[src/rtl/tx_feed_fifo.sv]
// Byte FIFO feeding the SPI transmit path: frame-aware go pulse,
// strobed {eop,valid,byte} words, overflow and starvation flags.
module tx_feed_fifo #(
    parameter int DEPTH_LOG2 = 4
) (
    input  logic                clk,
    input  logic                reset,
    input  logic [7:0]          wr_data,
    input  logic                wr_eop,
    input  logic                wr_en,
    output logic                full,
    output logic [DEPTH_LOG2:0] level,
    output logic [DEPTH_LOG2:0] frames,
    input  logic                flush,
    output logic                go,
    output logic [15:0]         spi_data,
    output logic                spi_data_strobe,
    input  logic                spi_data_request,
    output logic                overflow,
    output logic                starved
);
    localparam int DEPTH = 1 << DEPTH_LOG2;
    localparam logic [DEPTH_LOG2:0] FULL_LEVEL = {1'b1, {DEPTH_LOG2{1'b0}}};

    typedef enum logic [1:0] {
        IDLE,
        STROBE,
        GAP
    } state_t;

    state_t                state;
    state_t                state_nx;
    logic [8:0]            mem [DEPTH];
    logic [DEPTH_LOG2-1:0] wr_ptr;
    logic [DEPTH_LOG2-1:0] rd_ptr;
    logic                  in_frame;
    logic                  push;
    logic                  pop;
    logic                  go_nx;
    logic                  starve_nx;
    logic [8:0]            head;
    logic                  frm_push;
    logic                  frm_pop;

    assign full     = (level == FULL_LEVEL);
    assign push     = wr_en && !full;
    assign head     = mem[rd_ptr];
    assign frm_push = push && wr_eop;
    assign frm_pop  = pop && head[8];

    always_comb begin
        state_nx  = state;
        pop       = 1'b0;
        go_nx     = 1'b0;
        starve_nx = 1'b0;
        unique case (state)
            IDLE: begin
                pop       = spi_data_request && (level != '0);
                go_nx     = !in_frame && (frames != '0) && !spi_data_request;
                starve_nx = in_frame && spi_data_request && (level == '0);
                if (pop) state_nx = STROBE;
            end
            STROBE:  state_nx = GAP;
            GAP:     state_nx = IDLE;
            default: state_nx = IDLE;
        endcase
    end

    // Storage carries no reset; only entries behind the pointers are read.
    always_ff @(posedge clk) begin
        if (push && !flush) mem[wr_ptr] <= {wr_eop, wr_data};
    end

    always_ff @(posedge clk or negedge reset) begin
        if (!reset) begin
            state           <= IDLE;
            wr_ptr          <= '0;
            rd_ptr          <= '0;
            level           <= '0;
            frames          <= '0;
            in_frame        <= 1'b0;
            go              <= 1'b0;
            spi_data        <= '0;
            spi_data_strobe <= 1'b0;
            overflow        <= 1'b0;
            starved         <= 1'b0;
        end else if (flush) begin
            state           <= IDLE;
            wr_ptr          <= '0;
            rd_ptr          <= '0;
            level           <= '0;
            frames          <= '0;
            in_frame        <= 1'b0;
            go              <= 1'b0;
            spi_data_strobe <= 1'b0;
            overflow        <= 1'b0;
            starved         <= 1'b0;
        end else begin
            state           <= state_nx;
            go              <= go_nx;
            spi_data_strobe <= pop;
            if (push) wr_ptr <= wr_ptr + DEPTH_LOG2'(1);
            if (pop) begin
                rd_ptr   <= rd_ptr + DEPTH_LOG2'(1);
                spi_data <= {head[8], 1'b1, 6'b0, head[7:0]};
            end
            if (wr_en && full) overflow <= 1'b1;
            if (starve_nx) starved <= 1'b1;
            // go and an eop pop are exclusive: go needs request low
            if (go_nx) in_frame <= 1'b1;
            else if (frm_pop) in_frame <= 1'b0;
            unique case ({push, pop})
                2'b10:   level <= level + (DEPTH_LOG2 + 1)'(1);
                2'b01:   level <= level - (DEPTH_LOG2 + 1)'(1);
                default: level <= level;
            endcase
            unique case ({frm_push, frm_pop})
                2'b10:   frames <= frames + (DEPTH_LOG2 + 1)'(1);
                2'b01:   frames <= frames - (DEPTH_LOG2 + 1)'(1);
                default: frames <= frames;
            endcase
        end
    end
endmodule

[config.mk]
export PLATFORM = asap7
export DESIGN_NAME = tx_feed_fifo
export DESIGN_NICKNAME = d
export VERILOG_FILES = /design/src/rtl/tx_feed_fifo.sv
export SDC_FILE = /design/constraint.sdc
export NUM_CORES = 1
export LEC_CHECK = 0
export ABC_CLOCK_PERIOD_IN_PS = 601
export BUFFER_PORTS_ARGS = -buffer_cell BUFx2_ASAP7_75t_R
export CAP_MARGIN = 20
export CORE_AREA = 1 1 15.1 15.3
export CORNER = BC
export DETAILED_ROUTE_END_ITERATION = 12
export DIE_AREA = 0 0 16.1 16.3
export PLACE_DENSITY = 0.93
export SETUP_SLACK_MARGIN = 5.0
export SYNTH_ARGS = -nofsm -noshare
export SYNTH_HDL_FRONTEND = slang
export SYNTH_SLANG_ARGS = --single-unit
[constraint.sdc]
# times in ps, capacitances in fF
create_clock -name clk -period 601 [get_ports clk]
set_clock_uncertainty 20 [all_clocks]
set_input_delay 30.05 -clock clk [delete_from_list [all_inputs] [get_ports clk]]
set_output_delay 30.05 -clock clk [all_outputs]
set_load 10 [all_outputs]
After elaboration in Yosys (flattened, before gate mapping):

Memory sizes are Yosys's and may differ from the RTL's.
Cells that the tools add are included.

* flip-flop bits (word level): 35
* output and inout port bits: 31
* memories: 1
* input port bits: 14
* RAM bits: 144
* word-level logic and storage cells: 77

Memories
* mem: depth 16, width 9, read ports 1, clocked after Yosys merged registers in 0, wr ports 1, line 33 `logic [8:0] mem [DEPTH];`

* add/sub/neg operators: 6
* mux-type cells: 25
* reductions and logical operators: 26
* bitwise gates (word level): 1
* equal/unequal tests: 7

Operator list (number)
* case mux 5 bit (2 select lines): 2
* 2-to-1 mux 4 bit: 4
* 2-to-1 mux 1 bit: 14
* adder 5 x 1 -> 5 bit (second input constant): 2
* logical AND 1 bit: 10
* 2-to-1 mux 5 bit: 2
* nonzero test 5 bit: 2
* subtractor 5 x 1 -> 5 bit (second input constant): 2
* nonzero test 3 bit: 3
* adder 4 x 1 -> 4 bit (second input constant): 2
* nonzero test 2 bit: 4
* == test 2 x 1 -> 1 bit (second input constant): 3
* == test 5 bit (second input constant): 1
* logical NOT 5 bit: 1
* == test 2 bit (second input constant): 2
* logical NOT 1 bit: 4
* 2-to-1 mux 2 bit: 2
* case mux 2 bit (2 select lines): 1
* inequality test 3 bit (second input constant): 1
* logical NOT 2 bit: 1
* AND reduction 2 bit: 1
* NOT 1 bit: 1

Longest topological paths before layout:

Gate-level depths: netlist of run 1.

* depth after elaboration: 7
* gate-level depth with buffers: 14
* mapped depth without buffers: 13

Worst setup path after synthesis of run 1:

OpenSTA, ideal clock, no wires.

* path kind: register to register
* from: register level[0]
* to: register frames[3]
* clock period less this slack: 349.7 ps
* library setup time: 14.7 ps
* setup slack: 251.3 ps
* cell stages (with the launch flop): 15
* required time: 566.3 ps
* data arrival time: 315.0 ps
* buffers on the path: 1
* path through: DFFASRHQNx1 -> AND4x2 -> AND2x4 -> NOR2x2 -> BUFx6f -> AO221x1 -> AND2x4 -> INVx4 -> FAx1 -> INVx1 -> FAx1 -> OR3x1 -> AO21x1 -> OAI21x1 -> OR3x1

* cells in the longest elaborated chain, start to end: 7
* elaborated cells between the ends (all ways): 13

Ends and longest elaborated chain
* from (decl): line 12 `output logic [DEPTH_LOG2:0] level,`
* from (signal assigned): line 113 `2'b10: level <= level + (DEPTH_LOG2 + 1)'(1);`
* from (signal assigned): line 114 `2'b01: level <= level - (DEPTH_LOG2 + 1)'(1);`
* from (signal assigned): line 115 `default: level <= level;`
* == test 5 bit *: line 45 `assign full = (level == FULL_LEVEL);`
* via full: line 11 `output logic full,`
* logical NOT 1 bit *: line 46 `assign push = wr_en && !full;`
* logical AND 1 bit *: line 46
* logical AND 1 bit *: line 48 `assign frm_push = push && wr_eop;`
* == test 2 x 1 -> 1 bit / == test 2 bit (equally long branches): line 117 `unique case ({frm_push, frm_pop})`
* case mux 5 bit (2 select lines): line 117
* 2-to-1 mux 5 bit: line 87 `end else if (flush) begin`
* to (signal assigned): line 118 `2'b10: frames <= frames + (DEPTH_LOG2 + 1)'(1);`
* to (signal assigned): line 119 `2'b01: frames <= frames - (DEPTH_LOG2 + 1)'(1);`
* to (signal assigned): line 120 `default: frames <= frames;`
* to (decl): line 13 `output logic [DEPTH_LOG2:0] frames,`

The timed path passes the listed nets; every way through them passes the cells marked *.
A chain may end at the register's enable or synchronous reset.

Worst setup path after layout of run 1:

* from: register rd_ptr[2]
* to: register frames[3]

* cells in the longest elaborated chain, start to end: 5
* elaborated cells between the ends (all ways): 7

Ends and longest elaborated chain
* from (decl): line 35 `logic [DEPTH_LOG2-1:0] rd_ptr;`
* from (signal assigned): line 104 `rd_ptr <= rd_ptr + DEPTH_LOG2'(1);`
* memory read (16 x 9 bit) *
* logical AND 1 bit *: line 49 `assign frm_pop = pop && head[8];`
* == test 2 x 1 -> 1 bit / == test 2 bit (equally long branches): line 117
* case mux 5 bit (2 select lines): line 117
* 2-to-1 mux 5 bit: line 87

Every way passes the cells marked *; elsewhere a longest branch is shown, timed or not.

==> impl_results.md, run 1 <==
* Final setup fails at 0
* Dpl cell area at 130 um^2
* Finished Layout Cells at 1188
* Setup WS pre-CTS at 182 ps
* Slowest-stage cell, CP: DFFASRHQNx1
* Worst-Margin Slew at 236 ps
* Post-synthesis cell type count at 38
* Global-route wire length before repair at 3.84 mm
* Hold buffers post-CTS at 36
* WP data arrival at 461 ps
* Minimum clock period at 432 ps
* Port Buffers at 38
* Asr flop ratio synth at 19.6%
* Drt total wl at 2.43 mm
* Root Driver: BUFx4
* Top Family by Delay on Critical Path: buffers and inverters
* # Post-CTS Setup Buffers at 0
* #FFs+latches synth at 179
* I/O Pins at 45
* GPL Wtd Cong at 0.561
* RSZ-0062 raised after global routing: no
* Rows at 52
* Final core occ at 70.5%
* Synth Warn # at 1
* HP Class: in -> reg
* Critical Path RT at 630 ps
* DR vias/cell at 7.44
* Sum Neg Setup Slack at 0 ps
* Post-route ant nets at 0
* Diode count at 0
* Drt drc at 0
* LEAKAGE at 88.6 nW
* Sequential element share of the synthesized area at 43.3%
* Routed wl M3 at 1.24 mm
* Relative slew slack at 26.3%
* Clk buf depth at 2
* Synth top area share at 32.9%
* CTS tree: done
* Gr usage total at 11.4%
* Horiz. Die Dim at 16.1 um
* Largest net degree at the start of global routing at 64
* Pwr Total at 1.73 mW
* DR vias at 8833
* Status: complete, no violations
* Worst-path cell chain: INVx1 > AND2x2 > AOI21x1 > AO221x1 > AND2x4 > INVx4 > FAx1 > INVx1 > FAx1 > INVx1 > OR3x1 > OAI21x1 > OR3x1
* Max-Cap Viols at 0
* Synth area leader: DFFHQNx1
* Sink Count at 179
* Tcrit/Tclk final at 71.9%
* Clock insertion delay at the later pin of the skew report at 64 ps
* Finished Cell Area at 139 um^2
* Aggregate global routing overflow at 0
* Core Region at 197 um^2
* Startpoint type of the worst setup path: register
* Detailed-routing wirelength on M2 at 839 um
* Max-slew violations at 0
* Commonest non-fill, non-tap cell in the layout: DFFHQNx1
* Bufs and invs on worst path at 4
* Die Span Y at 16.3 um
* Share of cells above drive strength 1 at 29.3%
* Fmax at 2320 MHz
* DRT iter0 DRCs at 255
* Setup CP Type: reg -> reg
* WL per Instance at 2.05 um
* Area contributors post-synth: DFFHQNx1 (33%), DFFASRHQNx1 (10%), NAND2x1 (8.4%), AO21x1 (8.2%), OA211x2 (6.5%)
* CTS H-tree lvls at 4
* Max rail drop VDD at 4.07 mV
* Critical Path Max Stage Delay at 90 ps
* # resized after CTS at 0
* Final Hold Viols at 0
* CTS buffer count at 17
* Placed Cells at 1118
* Power per Cell Area at 12400 nW/um^2
* Layout fillers at 871
* P&R area growth vs syn at 8.93%
* Avg Cell Area, Syn at 0.127 um^2
* Post-Syn Area at 128 um^2
* Vias in the first global route at 7828
* Crit end category: register
* Crit-path most repeated cell: INVx1
* PnR worst setup slack at 169 ps
* Initial core utilization at 64.7%
* Hold Slack at 2.89 ps
* Post-synth top flop: DFFHQNx1
* Final nets at 1089
* Crit Path Max Fanout at 21
* DRT Pass-1 Iters at 5
* Hpwl dp at 1.57 mm
* Routed M4 length at 294 um
* Clock transition at path regs at 13 ps
* Most frequent cells in the layout: DFFHQNx1 (144), NAND2x1 (122), AO21x1 (120)
* Mapped Cells at 1001
* Die area at 262 um^2
-- layer usage --
metal,vias to the layer above,GRT usage [%],part of all wire [%]
M1,3394,-,-
M2,4749,26.3,34
M3,620,24.0,51
M4,66,2.52,12
M5,4,2.28,2.1
M6,0,0,0.25
M7,-,0,0
-- report_power, final --
group          internal [mW]  switching, mW
registers              0.572         0.0655
logic                  0.319          0.350
clock network          0.245          0.177
-- state kept, by name, indices dropped and copies added (netlist names) --
name	flops
state	2
frames	5
level	5
starved	1
spi_data_strobe	1
spi_data	10
rd_ptr	4
wr_ptr	4
mem	144
go	1
in_frame	1
overflow	1
-- path summary, 6_finish.rpt --
check                             start           end  slack [ps]  cells past startpoint
max                           rd_ptr[2]     frames[3]         169                     13
min                          wr_data[1]     mem[5][1]           3                      5
max reg2reg                   rd_ptr[2]     frames[3]         169                     13
min reg2reg                spi_data[15]  spi_data[15]          21                      1
max in group asynchronous         reset      level[1]         519                      5
min in group asynchronous         reset  spi_data[14]           8                      5
-- kinds of logic (layout without fill, tap and decap cells) --
family / count (synthesis) / in the layout / share of synthesized area, %
other: 2 / 41 / 0.0686
adder cells (fa/ha/maj): 4 / 4 / 0.640
AND/OR/NAND/NOR: 329 / 329 / 23.6
XOR/XNOR: 9 / 9 / 1.13
AO/OA/AOI/OAI: 291 / 291 / 23.0
flip-flops: 179 / 179 / 43.3
buffers and inverters: 187 / 231 / 8.22
-- worst register-to-register path: stages (launching register included) --
cell and delay [ps]:
DFFASRHQNx1 90, INVx1 79, AND2x2 37, AOI21x1 13, AO221x1 23, AND2x4 18
INVx4 10, FAx1 24, INVx1 14, FAx1 29, INVx1 10, OR3x1 26
OAI21x1 11, OR3x1 14
-- final cells by class --
cell class                 instances  area (um^2)  area share [%]
clock buffer                      25         5.13            3.69
clock inverter                     7        0.860           0.619
inverter                         120         5.34            3.84
multi-input combinational        633         61.7            44.4
sequential                       179         55.3            39.8
tap                              104         3.03            2.18
tie                               41         1.79            1.29
timing repair buffer              79         5.80            4.18
-- synth_stat cells, types with 2 or more instances --
| cell | count |
|---|---|
| DFFHQNx1 | 144 |
| NAND2x1 | 122 |
| AO21x1 | 120 |
| INVx1 | 117 |
| NOR2x1 | 82 |
| OA21x2 | 81 |
| OA211x2 | 71 |
| BUFx2 | 53 |
| OR3x1 | 46 |
| DFFASRHQNx1 | 35 |
| AND3x1 | 27 |
| AND2x2 | 16 |
| BUFx3 | 13 |
| AND2x4 | 10 |
| XNOR2x2 | 9 |
| AOI21x1 | 7 |
| AND4x1 | 6 |
| NAND2x2 | 5 |
| AO21x2 | 4 |
| FAx1 | 4 |
| AO221x1 | 3 |
| OAI21x1 | 3 |
| OR2x2 | 3 |
| OR4x1 | 3 |
| AND4x2 | 2 |
| AND5x1 | 2 |
| NAND3x1 | 2 |
Power figures use the tool's default switching activity.
==> inputs of run 2 (changes only) <==
==> config.mk (replaced) <==
export PLATFORM = asap7
export DESIGN_NAME = tx_feed_fifo
export DESIGN_NICKNAME = d
export VERILOG_FILES = /design/src/rtl/tx_feed_fifo.sv
export SDC_FILE = /design/constraint.sdc
export NUM_CORES = 1
export LEC_CHECK = 0
export ABC_CLOCK_PERIOD_IN_PS = 385
export BUFFER_PORTS_ARGS = -buffer_cell BUFx2_ASAP7_75t_R
export CAP_MARGIN = 20
export CORE_AREA = 1 1 16.2 16.4
export CORNER = BC
export DETAILED_ROUTE_END_ITERATION = 12
export DIE_AREA = 0 0 17.2 17.4
export PLACE_DENSITY = 0.86
export SETUP_SLACK_MARGIN = 5.0
export SYNTH_ARGS = -nofsm -noshare
export SYNTH_HDL_FRONTEND = slang
export SYNTH_SLANG_ARGS = --single-unit
==> constraint.sdc (replaced) <==
# times in ps, capacitances in fF
create_clock -name clk -period 385 [get_ports clk]
set_clock_uncertainty 20 [all_clocks]
set_input_delay 19.25 -clock clk [delete_from_list [all_inputs] [get_ports clk]]
set_output_delay 19.25 -clock clk [all_outputs]
set_load 10 [all_outputs]
==> run 2 against run 1 <==
  * The flow now finishes with violations (slew limit)
  * First-iteration DRC count shrank 24%
  * Register-to-register slack worse by 150 ps
  * Sequential power grew 55%
  * Sequential cell count is the same
  * Worst hold slack got worse by 1.2 ps
  * Power is 55% higher
  * Largest power group unchanged
==> impl_results.md, run 2 (same netlist as run 1, synthesis figures left out) <==
* Status: finished with violations (was complete, no violations)
* Failing checks: slew limit
* Final core occ at 61.4% (was 70.5%)
* I/O Pins at 45 (unchanged)
* Post-route ant nets at 0 (unchanged)
* Switching fraction of total power at 34.9% (was 34.3%)
* Commonest non-fill, non-tap cell in the layout: DFFHQNx1 (unchanged)
* Finished Cell Area at 141 um^2 (was 139 um^2)
* Max rail drop VDD at 8.04 mV (was 4.07 mV)
* DRT iter0 DRCs at 194 (was 255)
* P&R area growth vs syn at 10.4% (was 8.93%)
* # resized after CTS at 0 (unchanged)
* LEAKAGE at 90.5 nW (was 88.6 nW)
* Fmax at 2740 MHz (was 2320 MHz)
* Dpl cell area at 131 um^2 (was 130 um^2)
* Global-route wire length before repair at 3.92 mm (was 3.84 mm)
* Port Buffers at 38 (unchanged)
* Clk buf depth at 2 (unchanged)
* Clock Power Share at 23.1% (was 24.4%)
* Horiz. Die Dim at 17.2 um (was 16.1 um)
* Power per Cell Area at 19000 nW/um^2 (was 12400 nW/um^2)
* Critical Path RT at 422 ps (was 630 ps)
* Reg power frac at 36.9% (about the same)
* Drt drc at 0 (unchanged)
* Vias in the first global route at 7939 (was 7828)
* Drt total wl at 2.44 mm (was 2.43 mm)
* Sink Count at 179 (unchanged)
* Rows at 56 (was 52)
* Setup CP Type: reg -> reg (unchanged)
* Max-slew violations at 32 (was 0)
* Clock transition at path regs at 14 ps (was 13 ps)
* DR vias at 8745 (was 8833)
* Worst-Margin Slew at 338 ps (was 236 ps)
* Root Driver: BUFx4 (unchanged)
* Gr usage total at 10.0% (was 11.4%)
* Die area at 299 um^2 (was 262 um^2)
* WL per Instance at 2.00 um (was 2.05 um)
* Placed Cells at 1135 (was 1118)
* DR vias/cell at 7.16 (was 7.44)
* WP data arrival at 402 ps (was 461 ps)
* Clock insertion delay at the later pin of the skew report at 64 ps (about the same)
* Internal power at 1.74 mW (was 1.14 mW)
* Share of cells above drive strength 1 at 31.0% (was 29.3%)
* Number of flip-flops in the largest register at 144 (unchanged)
* Final Hold Viols at 0 (unchanged)
* Hpwl dp at 1.60 mm (was 1.57 mm)
* Relative slew slack at -5.77% (was 26.3%)
* Largest net degree at the start of global routing at 115 (was 64)
* Die Span Y at 17.4 um (was 16.3 um)
* CTS buffer count at 17 (unchanged)
* Initial core utilization at 55.6% (was 64.7%)
* Startpoint type of the worst setup path: register (unchanged)
* Crit Path Max Fanout at 114 (was 21)
* CTS H-tree lvls at 4 (unchanged)
* Core Region at 229 um^2 (was 197 um^2)
* Finished Layout Cells at 1222 (was 1188)
* Comb pwr share at 40.1% (was 38.7%)
* Final nets at 1115 (was 1089)
* Minimum clock period at 365 ps (was 432 ps)
* Biggest regs: mem: 144 flops, spi_data: 10 flops (unchanged)
* Sum Neg Setup Slack at 0 ps (unchanged)
* Crit end category: register (unchanged)
* GPL Wtd Cong at 0.557 (was 0.561)
* Tcrit/Tclk final at 94.8% (was 71.9%)
* Diode count at 0 (unchanged)
* DRT Pass-1 Iters at 5 (unchanged)
* Aggregate global routing overflow at 0 (unchanged)
* Net switching power at 933 uW (was 592 uW)
* Hold Slack at 1.68 ps (was 2.89 ps)
* RSZ-0062 raised after global routing: no (unchanged)
* Max-Cap Viols at 0 (unchanged)
* Largest Register: mem (unchanged)
* HP Class: in -> reg (unchanged)
* Final setup fails at 0 (unchanged)
* Most frequent cells in the layout: DFFHQNx1 (144), NAND2x1 (122), AO21x1 (120) (unchanged)
* CTS tree: done (unchanged)
run 2: cell count changes in the layout (fill, tap and decap cells not counted):
cell	before	now
BUFx2	77	95
CKINVDCx5p33	1	0
BUFx12	2	1
BUFx24	2	1
INVx5	2	3
CKINVDCx6p67	0	1
BUFx6f	0	2
BUFx3	3	10
run 2: cell type report:
class,count,area (um^2)
sequential,179,55.3
clock inverter,8,0.991
multi-input combinational,633,61.7
clock buffer,24,4.53
inverter,120,5.34
tap,112,3.27
tie,41,1.79
timing repair buffer,105,7.95
fill,1088,88.6
run 2: critical path: stages, from the launching register on:
cell and delay [ps]:
DFFASRHQNx1 58, BUFx6f 31, OA211x2 71, OR3x1 24, AND3x1 14, OR3x1 23, OA21x2 14
run 2: through the flow:
| stage | setup slack [ps] | total power, mW |
|---|---|---|
| floorplan | 35.3 | 1.94 |
| detailed placement | 37.9 | 2.05 |
| global placement | 44.8 | 2.04 |
| finish | 20.2 | 2.67 |
| CTS | 35.3 | 2.66 |
| global route | 22.1 | 2.74 |
run 2: timing repair:
action,4_1_cts,5_1_grt
hold endpoints to repair,200,0
setup buffers,0,0
endpoints found under the setup margin,0,0
hold buffers,55,0
run 2: layer usage:
metal / up-vias / global-route usage [%] / wire [um]
M1: 3446 / - / -
M2: 4711 / 23.4 / 898
M3: 554 / 20.7 / 1230
M4: 34 / 3.01 / 289
M5: 0 / 1.62 / 29
M6: 0 / 0 / 0
M7: - / 0 / 0
run 2: path summary, 6_finish.rpt:
kind / startpoint / end / slack (ps) / cells after the start
worst max-delay path: rd_ptr[0] / spi_data[0] / 20 / 6
min in group asynchronous: reset / go / 8 / 6
max in group asynchronous: reset / wr_ptr[3] / 304 / 6
worst max register to register: rd_ptr[0] / spi_data[0] / 20 / 6
worst min register to register: spi_data[15] / spi_data[15] / 22 / 1
worst min-delay path: wr_eop / frames[3] / 2 / 6
run 2: power groups by stage:
stage	combinational, mW	sequential [mW]	clock, mW
floorplan	0.940	0.998	0
global placement	1.03	1.01	0
detailed placement	1.04	1.01	0
CTS	1.06	0.986	0.615
global route	1.11	0.993	0.635
finish	1.07	0.986	0.616
==> inputs of run 3 (changes only) <==
--- a/config.mk
+++ b/config.mk
@@ -8,11 +8,11 @@
 export ABC_CLOCK_PERIOD_IN_PS = 385
 export BUFFER_PORTS_ARGS = -buffer_cell BUFx2_ASAP7_75t_R
 export CAP_MARGIN = 20
-export CORE_AREA = 1 1 16.2 16.4
+export CORE_AREA = 1 1 16.4 16.6
 export CORNER = BC
 export DETAILED_ROUTE_END_ITERATION = 12
-export DIE_AREA = 0 0 17.2 17.4
-export PLACE_DENSITY = 0.86
+export DIE_AREA = 0 0 17.4 17.6
+export PLACE_DENSITY = 0.84
 export SETUP_SLACK_MARGIN = 5.0
 export SYNTH_ARGS = -nofsm -noshare
 export SYNTH_HDL_FRONTEND = slang
==> run 3 against run 2 <==
  * The flow finishes with violations (hold timing)
  * Final cell count increased by 0.16%
  * Sequential cell count unchanged
  * Utilization decreased by 1.8 points
  * First-iteration DRC count decreased by 9.3%
  * Critical path type unchanged
  * Register-to-register slack improved by 14 ps
  * Worst hold slack got worse by 4.4 ps
  * Sequential power about the same
  * Clock power decreased by 1%
  * Largest power group unchanged
==> impl_results.md, run 3 (same netlist as run 1, synthesis figures left out) <==
* Rows at 57 (was 56)
* Die Span Y at 17.6 um (was 17.4 um)
* Crit end category: register (unchanged)
* DRT Pass-1 Iters at 4 (was 5)
* Setup slack, reg-to-reg at 35 ps (was 20 ps)
* Final nets at 1116 (was 1115)
* Startpoint type of the worst setup path: register (unchanged)
* # Post-CTS Setup Buffers at 0 (unchanged)
* Global-route wire length before repair at 3.84 mm (was 3.92 mm)
* Biggest regs: mem: 144 flops, spi_data: 10 flops (unchanged)
* Final setup fails at 0 (unchanged)
* Setup CP Type: reg -> reg (unchanged)
* CTS H-tree lvls at 4 (unchanged)
* I/O Pins at 45 (unchanged)
* DR vias at 8726 (was 8745)
* WP data arrival at 382 ps (was 402 ps)
* Max-slew violations at 0 (was 32)
* GPL Wtd Cong at 0.568 (was 0.557)
* Gr usage total at 9.70% (was 10.0%)
* PnR worst setup slack at 34.5 ps (was 20.2 ps)
* Worst-Margin Slew at 182 ps (was 338 ps)
* Drt drc at 0 (unchanged)
* Crit Path Max Fanout at 13 (was 114)
* Horiz. Die Dim at 17.4 um (was 17.2 um)
* Largest net degree at the start of global routing at 85 (was 115)
* Initial core utilization at 54.0% (was 55.6%)
* Finished Layout Cells at 1224 (was 1222)
* Failing checks: hold timing (was slew limit)
* Relative slew slack at 43.0% (was -5.77%)
* Hold buffers post-CTS at 55 (unchanged)
* Die area at 306 um^2 (was 299 um^2)
* HP Class: in -> async (was in -> reg)
* Placed Cells at 1137 (was 1135)
* Tcrit/Tclk final at 91.0% (was 94.8%)
* RSZ-0062 raised after global routing: no (unchanged)
* Sink Count at 179 (unchanged)
* Setup WS pre-CTS at 38.5 ps (was 37.9 ps)
* Hpwl dp at 1.61 mm (was 1.60 mm)
* P&R area growth vs syn at 10.2% (was 10.4%)
* Share of cells above drive strength 1 at 31.0% (unchanged)
* Clock transition at path regs at 15 ps (was 14 ps)
* Most frequent cells in the layout: DFFHQNx1 (144), NAND2x1 (122), AO21x1 (120) (unchanged)
* Hold Slack at -2.70 ps (was 1.68 ps)
* Diode count at 0 (unchanged)
* Final Hold Viols at 4 (was 0)
* Drt total wl at 2.42 mm (was 2.44 mm)
* Vias in the first global route at 7848 (was 7939)
* Max-Cap Viols at 0 (unchanged)
* Power per Cell Area at 18900 nW/um^2 (was 19000 nW/um^2)
* Critical Path RT at 417 ps (was 422 ps)
* Worst reg2reg endpoint: frames[3] (was spi_data[0])
* CTS tree: done (unchanged)
* Port Buffers at 38 (unchanged)
* Layout fillers at 1146 (was 1088)
* Post-route ant nets at 0 (unchanged)
* Root Driver: BUFx4 (unchanged)
* Fmax at 2850 MHz (was 2740 MHz)
* DRT iter0 DRCs at 176 (was 194)
* Largest Register: mem (unchanged)
* Clock insertion delay at the later pin of the skew report at 64 ps (about the same)
* Sum Neg Setup Slack at 0 ps (unchanged)
* # resized after CTS at 0 (unchanged)
* Commonest non-fill, non-tap cell in the layout: DFFHQNx1 (unchanged)
* Cells on worst reg2reg path at 13 (was 6)
* WL per Instance at 1.97 um (was 2.00 um)
* Clk buf depth at 2 (unchanged)
* LEAKAGE at 90.3 nW (was 90.5 nW)
* Status: finished with violations (unchanged)
* Number of flip-flops in the largest register at 144 (unchanged)
* Aggregate global routing overflow at 0 (unchanged)
* Register area at 55.3 um^2 (unchanged)
* Max rail drop VDD at 8.73 mV (was 8.04 mV)
* DR vias/cell at 7.13 (was 7.16)
* Core Region at 236 um^2 (was 229 um^2)
* Minimum clock period at 350 ps (was 365 ps)
* RR Startpoint: level[0] (was rd_ptr[0])
* Area of the multi-input gates at 61.7 um^2 (unchanged)
* CTS buffer count at 17 (unchanged)
-- run 3: cell count changes in the layout (fill, tap and decap cells not counted), sizes merged --
cell     previous run  this run
BUF               129       128
INV               127       129
CKINVDC             1         0
-- run 3: layout make-up --
class,instances,area share [%]
Multi-Input combinational cell,633,43.9
Sequential cell,179,39.3
Timing Repair Buffer,106,5.66
Inverter,120,3.80
Clock buffer,22,3.09
Tap cell,114,2.36
Tie cell,41,1.28
Clock inverter,9,0.612
-- run 3: worst max-delay path by stage --
stage | end | start | slack (ps)
2_1_floorplan | frames[3] | level[0] | 35
3_3_place_gp | frames[3] | level[0] | 46
3_5_place_dp | frames[3] | level[0] | 39
4_1_cts | frames[3] | level[0] | 38
5_1_grt | frames[3] | level[0] | 29
6_report | frames[3] | level[0] | 35
-- run 3: power breakdown --
part	switching, mW	internal, mW	total (mW)
clock network	0.278	0.329	0.607
registers	0.0934	0.893	0.986
logic	0.560	0.503	1.06
-- run 3: per-stage QoR --
stage	total power [mW]	hold WS [ps]	utilization [%]	instance area (um^2)
after floorplan	1.94	-17.7	-	129
after global placement	2.04	22.0	55.6	131
after detailed placement	2.05	22.3	55.6	131
final	2.66	-2.70	59.6	141
after CTS	2.65	0.387	59.5	141
after global routing	2.72	1.48	59.6	141
-- run 3: critical path, stage by stage, from the launching register on --
cell         delay (ps)
DFFASRHQNx1          55
AND4x2               38
AND2x4               19
NOR2x2               18
AO221x1              28
AND2x4               18
INVx4                10
FAx1                 21
INVx1                16
FAx1                 25
OR3x1                27
AO21x1               19
OAI21x1               6
OR3x1                14
-- run 3: routing by layer --
metal | wire, um | global-route usage [%] | vias up
M7 | 0 | 0 | -
M1 | - | - | 3447
M2 | 902 | 23.0 | 4771
M3 | 1210 | 20.0 | 463
M5 | 38 | 1.90 | 4
M6 | 1 | 0 | 0
M4 | 267 | 2.39 | 41
